## src/rtl/filter_peak_scheduler_pkg.sv

```systemverilog
// Shared settings for the filter-bank peak scheduler: default sizes,
// FSM state encoding and the stimulus mode type.
package filter_peak_scheduler_pkg;

  localparam int NUM_FILTERS_DEF      = 21;
  localparam int SETTLE_CYCLES_DEF    = 64;
  localparam int SIZE_WINDOW_DEF      = 16;
  localparam int SIZE_DELAY_DEF       = 4;
  localparam int SIZE_FILTER_DATA_DEF = 16;

  typedef enum logic [2:0] {
    IDLE,
    SETTLE,
    MEASURE,
    REPORT,
    DONE
  } sched_state_t;

  // {overlay, rate}
  typedef logic [1:0] stim_mode_t;

endpackage

```

## src/rtl/filter_peak_scheduler_peak_tracker.sv

```systemverilog
// Running signed maximum of one filter output; clear reloads the
// most-negative value so the first enabled sample always wins.
module peak_tracker #(
  parameter int W = 16
) (
  input  logic         clk,
  input  logic         reset,
  input  logic         clear,
  input  logic         enable,
  input  logic [W-1:0] data_in,
  output logic [W-1:0] peak
);

  localparam logic [W-1:0] MOST_NEG = {1'b1, {(W-1){1'b0}}};

  logic [W-1:0] peak_q;

  always_ff @(posedge clk) begin
    if (reset || clear) begin
      peak_q <= MOST_NEG;
    end else if (enable && ($signed(data_in) > $signed(peak_q))) begin
      peak_q <= data_in;
    end
  end

  assign peak = peak_q;

endmodule

```

## src/rtl/filter_peak_scheduler.sv

```systemverilog
// Sweeps the signal generator through all four stimulus modes, measures the
// signed peak of each enabled filter output and streams the results out.
module filter_peak_scheduler
  import filter_peak_scheduler_pkg::*;
#(
  parameter int NUM_FILTERS      = NUM_FILTERS_DEF,
  parameter int SETTLE_CYCLES    = SETTLE_CYCLES_DEF,
  parameter int SIZE_WINDOW      = SIZE_WINDOW_DEF,
  parameter int SIZE_DELAY       = SIZE_DELAY_DEF,
  parameter int SIZE_FILTER_DATA = SIZE_FILTER_DATA_DEF
) (
  input  logic                                  clk,
  input  logic                                  reset,
  input  logic                                  start,
  input  logic [SIZE_WINDOW-1:0]                window_len,
  input  logic [SIZE_DELAY-1:0]                 delay_cfg,
  input  logic [NUM_FILTERS-1:0]                chan_mask,
  input  logic [NUM_FILTERS*SIZE_FILTER_DATA-1:0] filter_data,
  output logic                                  test_overlay,
  output logic                                  test_rate,
  output logic [SIZE_DELAY-1:0]                 test_delay,
  output logic                                  res_valid,
  input  logic                                  res_ready,
  output logic [1:0]                            res_mode,
  output logic [4:0]                            res_chan,
  output logic [SIZE_FILTER_DATA-1:0]           res_peak,
  output logic                                  busy,
  output logic                                  done
);

  localparam int CW = $clog2(NUM_FILTERS > 1 ? NUM_FILTERS : 2);
  localparam int SW = $clog2(SETTLE_CYCLES + 1);
  localparam int DW = SIZE_FILTER_DATA;

  sched_state_t state_q, state_d;
  stim_mode_t   mode_q, mode_d;
  logic [CW-1:0]          chan_q, chan_d;
  logic [SW-1:0]          settle_q, settle_d;
  logic [SIZE_WINDOW-1:0] win_cnt_q, win_cnt_d;
  logic [SIZE_WINDOW-1:0] win_len_q, win_len_d;
  logic [NUM_FILTERS-1:0] mask_q, mask_d;
  logic [SIZE_DELAY-1:0]  delay_q, delay_d;

  logic                  test_overlay_q, test_overlay_d;
  logic                  test_rate_q, test_rate_d;
  logic [SIZE_DELAY-1:0] test_delay_q, test_delay_d;
  logic                  res_valid_q, res_valid_d;
  logic [1:0]            res_mode_q, res_mode_d;
  logic [4:0]            res_chan_q, res_chan_d;
  logic [DW-1:0]         res_peak_q, res_peak_d;
  logic                  busy_q, busy_d;
  logic                  done_q, done_d;

  logic          clear_peaks, measure_en, advance, stim_active;
  logic [DW-1:0] sel_peak, sel_sample;
  logic [DW-1:0] peak_q [NUM_FILTERS];

  for (genvar g = 0; g < NUM_FILTERS; g++) begin : g_track
    peak_tracker #(.W(DW)) u_track (
      .clk     (clk),
      .reset   (reset),
      .clear   (clear_peaks),
      .enable  (measure_en),
      .data_in (filter_data[g*DW +: DW]),
      .peak    (peak_q[g])
    );
  end

  always_ff @(posedge clk) begin
    if (reset) begin
      state_q        <= IDLE;
      mode_q         <= '0;
      chan_q         <= '0;
      settle_q       <= '0;
      win_cnt_q      <= '0;
      win_len_q      <= '0;
      mask_q         <= '0;
      delay_q        <= '0;
      test_overlay_q <= 1'b0;
      test_rate_q    <= 1'b0;
      test_delay_q   <= '0;
      res_valid_q    <= 1'b0;
      res_mode_q     <= '0;
      res_chan_q     <= '0;
      res_peak_q     <= '0;
      busy_q         <= 1'b0;
      done_q         <= 1'b0;
    end else begin
      state_q        <= state_d;
      mode_q         <= mode_d;
      chan_q         <= chan_d;
      settle_q       <= settle_d;
      win_cnt_q      <= win_cnt_d;
      win_len_q      <= win_len_d;
      mask_q         <= mask_d;
      delay_q        <= delay_d;
      test_overlay_q <= test_overlay_d;
      test_rate_q    <= test_rate_d;
      test_delay_q   <= test_delay_d;
      res_valid_q    <= res_valid_d;
      res_mode_q     <= res_mode_d;
      res_chan_q     <= res_chan_d;
      res_peak_q     <= res_peak_d;
      busy_q         <= busy_d;
      done_q         <= done_d;
    end
  end

  always_comb begin
    state_d     = state_q;
    mode_d      = mode_q;
    chan_d      = chan_q;
    settle_d    = settle_q;
    win_cnt_d   = win_cnt_q;
    win_len_d   = win_len_q;
    mask_d      = mask_q;
    delay_d     = delay_q;
    clear_peaks = 1'b0;
    measure_en  = (state_q == MEASURE);
    advance     = !mask_q[chan_q] || (res_valid_q && res_ready);

    unique case (state_q)
      IDLE: begin
        if (start) begin
          delay_d   = delay_cfg;
          mask_d    = chan_mask;
          win_len_d = (window_len == '0) ? SIZE_WINDOW'(1) : window_len;
          mode_d    = '0;
          settle_d  = '0;
          state_d   = SETTLE;
        end
      end
      SETTLE: begin
        if (settle_q == SW'(SETTLE_CYCLES - 1)) begin
          state_d     = MEASURE;
          win_cnt_d   = '0;
          clear_peaks = 1'b1;
        end else begin
          settle_d = settle_q + SW'(1);
        end
      end
      MEASURE: begin
        if (win_cnt_q == win_len_q - SIZE_WINDOW'(1)) begin
          state_d = REPORT;
          chan_d  = '0;
        end else begin
          win_cnt_d = win_cnt_q + SIZE_WINDOW'(1);
        end
      end
      REPORT: begin
        if (advance) begin
          if (chan_q == CW'(NUM_FILTERS - 1)) begin
            if (mode_q == 2'd3) begin
              state_d = DONE;
            end else begin
              mode_d   = mode_q + 2'd1;
              settle_d = '0;
              state_d  = SETTLE;
            end
          end else begin
            chan_d = chan_q + CW'(1);
          end
        end
      end
      DONE: begin
        state_d = IDLE;
      end
      default: begin
        state_d = IDLE;
      end
    endcase
  end

  // Outputs are registered from next-state values; on the MEASURE->REPORT
  // edge the tracker has not yet absorbed the final sample, so fold it in.
  always_comb begin
    sel_peak    = peak_q[chan_d];
    sel_sample  = filter_data[32'(chan_d) * DW +: DW];
    stim_active = (state_d == SETTLE) || (state_d == MEASURE) || (state_d == REPORT);

    test_overlay_d = stim_active ? mode_d[1] : 1'b0;
    test_rate_d    = stim_active ? mode_d[0] : 1'b0;
    test_delay_d   = stim_active ? delay_d : '0;
    res_valid_d    = (state_d == REPORT) && mask_q[chan_d];
    res_mode_d     = (state_d == REPORT) ? mode_d : 2'd0;
    res_chan_d     = (state_d == REPORT) ? 5'(chan_d) : 5'd0;
    res_peak_d     = sel_peak;
    if ((state_q == MEASURE) && ($signed(sel_sample) > $signed(sel_peak))) begin
      res_peak_d = sel_sample;
    end
    busy_d = (state_d != IDLE);
    done_d = (state_d == DONE);
  end

  assign test_overlay = test_overlay_q;
  assign test_rate    = test_rate_q;
  assign test_delay   = test_delay_q;
  assign res_valid    = res_valid_q;
  assign res_mode     = res_mode_q;
  assign res_chan     = res_chan_q;
  assign res_peak     = res_peak_q;
  assign busy         = busy_q;
  assign done         = done_q;

endmodule

```

## config.mk

```make
export PLATFORM = ihp-sg13g2
export DESIGN_NAME = filter_peak_scheduler
export DESIGN_NICKNAME = d
export VERILOG_FILES = /design/src/rtl/filter_peak_scheduler_pkg.sv /design/src/rtl/filter_peak_scheduler_peak_tracker.sv /design/src/rtl/filter_peak_scheduler.sv
export SDC_FILE = /design/constraint.sdc
export NUM_CORES = 2
export LEC_CHECK = 0
export BUFFER_PORTS_ARGS = -buffer_cell sg13g2_buf_4
export CAP_MARGIN = 0
export CORE_UTILIZATION = 62
export CTS_CLUSTER_SIZE = 5
export DETAILED_ROUTE_END_ITERATION = 12
export GPL_TIMING_DRIVEN = 0
export PLACE_DENSITY = 0.84
export SYNTH_ARGS = -nofsm -noshare
export SYNTH_HDL_FRONTEND = slang
export SYNTH_SLANG_ARGS = --single-unit
```

## constraint.sdc

```tcl
create_clock -name clk -period 3.87 [get_ports clk]
set_input_delay 0.774 -clock clk [delete_from_list [all_inputs] [get_ports clk]]
set_output_delay 0.774 -clock clk [all_outputs]
set_load 0.1 [all_outputs]
```

==> out/qor.yml <==
taps: 0
num_vias: 42510
yosys.area.top_type: "dfrbpq_1"
detail-route-antenna-nets: 0
synthFlopType: "dfrbpq_1"
relSlewSlack_pct: 79.19
multi_input_area_mm2: 0.03803
vias_per_cell: 7.196
netlist_area_mm2: 0.06791
portBuffers: 203
synth_seq_cells: 441
stdcell_area_mm2: 0.08329
dr.pass1.iters: 12
area_delta_synth_final_pct: 22.66
routed_wl_um: 241100
netlist_top_cells_count: "618 x buf_1, 441 x dfrbpq_1, 363 x nand2_1, 336 x and2_1, 333 x o21ai_1"
synth_top_area_share_pct: 31.82
yosys_warnings: 1
cp_slowest_stage_delay_ns: 0.27
gr-total-overflow: 0
track_usage_pct: 22.30
rrSetupSlack_ns: -0.56
hold_class: "reg -> reg"
setup_viol: 16
postPlaceCellArea_mm2: 0.07566
tightest_slew_ns: 0.5219
grt_pass1_vias: 37670
seq_area_frac_synth_pct: 31.82
slowest_stage: "a221oi_1"
placementRows: 87
status: "complete, but fails checks"
crit_arrival_ns: 4.70
dp_hpwl_um: 193700
endpoint: "res_peak[9]"
synth_area_leaders: "dfrbpq_1 32%, mux2_1 8.1%, buf_1 6.6%"
criticalPathCategory: "in -> reg"
drc: 0
reg2regPathDepth: 30
setup.worst_path.start: "res_ready"
drive_gt1_share_pct: 10.97
p_per_area_mw_per_mm2: 159.0
ir_drop_uv: 5485
antenna_found_initial: 3
path_common_cell: "buf_2"
num-nets-final: 6281
numCtsBuffers: 106
finalWorstSetupSlack_ns: -0.5938
die_h_um: 365.9
synth_most_common_cell: "buf_1"
finalCritPeriodShare_pct: 115.3
drt_iter0_drc: 6076
setup_tns_ns: -8.180
area.sequential_mm2: 0.02161
avgSynthCellArea_um2: 14.10
reg2reg_to: "res_peak[9]"
cellLeakagePower_nw: 2233
htree_levels: 4
dieArea_mm2: 0.1339
cts_sinks: 441
crit_required_ns: 4.10
whs_ns: 0.2815
rsz0062_at_grt: "yes"
max_clock_freq_mhz: 224.0
grt_pass1_wl_um: 324300
grt_max_degree: 17
endpoint_kind: "register"
fin_util_pct: 76.70
clockRootBuffer: "buf_16"
pin_count: 413
start_util_pct: 62.53
cts_buffer_depth: 3
clock_latency_ns: 0.37
place_ws_ns: -2.768
yosys.cell_types.count: 41
drv_fanout: 1
finalHoldViolations: 0
r2r-start: "chan_q[1]"
synth_cells: 4816
coreArea_mm2: 0.1086
final.setup_skew_ns: 0.04703
cts_tree: "done"
gp_congestion: 0.7950
startpoint_type: "input pin"
slew_viol_final: 0
period_needed_ns: 4.464
die_w_um: 365.9
maxCapViolCount: 0
nFillCells: 4582
clk_pin_slew_worst_paths_ns: 0.02
violations: "max-fanout violations, negative setup slack"
wl_per_cell_um: 40.82
crit_path_max_fanout: 8
layout by cell type, fill, tap and decap left out, types with 5 or more instances in the layout:
cell        n
buf_16    145
nor2b_1   213
a22oi_1    91
nor4_1    100
buf_4     280
or2_1      20
inv_1     215
tiehi     441
nand2_1   357
o21ai_1   333
xor2_1    133
xnor2_1    94
mux2_1    301
nor2_1    216
nand3_1   191
nor4_2     10
and3_1     33
and4_1     23
a221oi_1   96
dfrbpq_2    5
buf_1     843
mux4_1     83
a21oi_2     9
buf_8      75
or3_1      20
buf_2      80
dfrbpq_1  436
a21oi_1   225
nand2b_1  166
and2_1    334
nor3_1    116
or4_1       8
nand4_1   104
nand3b_1   27
a21o_1     40
nand2_2     9
nor2_2     11
nor3_2      9
what timing repair did:
action | 4_1_cts | 5_1_grt
pin swaps | 50 | 86
endpoints found under the hold margin | 0 | 0
endpoints found under the setup margin | 19 | 16
gates resized for setup | 170 | 114
hold buffers | 0 | 0
setup buffers | 52 | 82
critical path, delay by kind of cell:
family,cells,cell delay (ns)
buffers and inverters,13,1.51
AO/OA/AOI/OAI,9,1.40
AND/OR/NAND/NOR,6,0.80
multiplexers,1,0.20
cells by family (layout without fill, tap and decap cells):
kind of cell              Yosys count  in the layout  synth area share [%]
and+or+nand+nor                  1977           1977                 26.37
buffers and inverters             990           1641                 12.34
AOI/OAI and AO/OA                 795            795                 11.88
DFF                               441            441                 31.82
muxes                             385            385                 12.73
xor gates and xnor gates          227            227                 4.852
other                               1            442               0.01069
layer usage:
| layer | wire [um] | track usage, % |
|---|---|---|
| Metal5 | 9118 | 1.924 |
| Metal4 | 45550 | 8.735 |
| Metal3 | 94670 | 32.46 |
| Metal2 | 91800 | 48.15 |
through the flow:
stage               instances  total power [mW]
finish                   5908             13.25
CTS                      5847             13.13
global placement         5459             7.102
detailed placement       5681             7.149
global route             5908             13.44
floorplan                5256             6.774
state kept, by name, summed over array words and instances, names as in the netlist:
name,cells
g_track.u_track.peak,336
mask_q,21
res_peak,16
win_cnt_q,16
win_len_q,16
settle_q,7
chan_q,5
res_chan,5
delay_q,4
test_delay,4
state_q,3
mode_q,2
res_mode,2
busy,1
res_valid,1
test_overlay,1
test_rate,1
power breakdown:
part	switching (mW)	internal (mW)
clock network	1.81	4.24
registers	0.0167	6.19
logic	0.620	0.369
total	2.44	10.8
final cells by class:
cell class	instances	share of cell area, %
antenna	1	0.006535
buffer	761	8.709
clock buffer	114	6.182
clock inverter	1	0.006535
inverter	217	1.425
multi-input combinational	3384	45.66
sequential	441	25.95
tie	441	3.843
timing repair buffer	548	8.225
how the worst min path moves through the flow:
stage	start	end	slack, ns	cells after the start
4_1_cts	settle_q[6]	settle_q[6]	0.28	2
5_1_grt	settle_q[6]	settle_q[6]	0.29	2
3_5_place_dp	settle_q[6]	settle_q[6]	0.27	2
2_1_floorplan	settle_q[6]	settle_q[6]	0.25	2
3_3_place_gp	settle_q[6]	settle_q[6]	0.27	2
6_report	settle_q[6]	settle_q[6]	0.28	2
(Power assumes the default switching activity.)
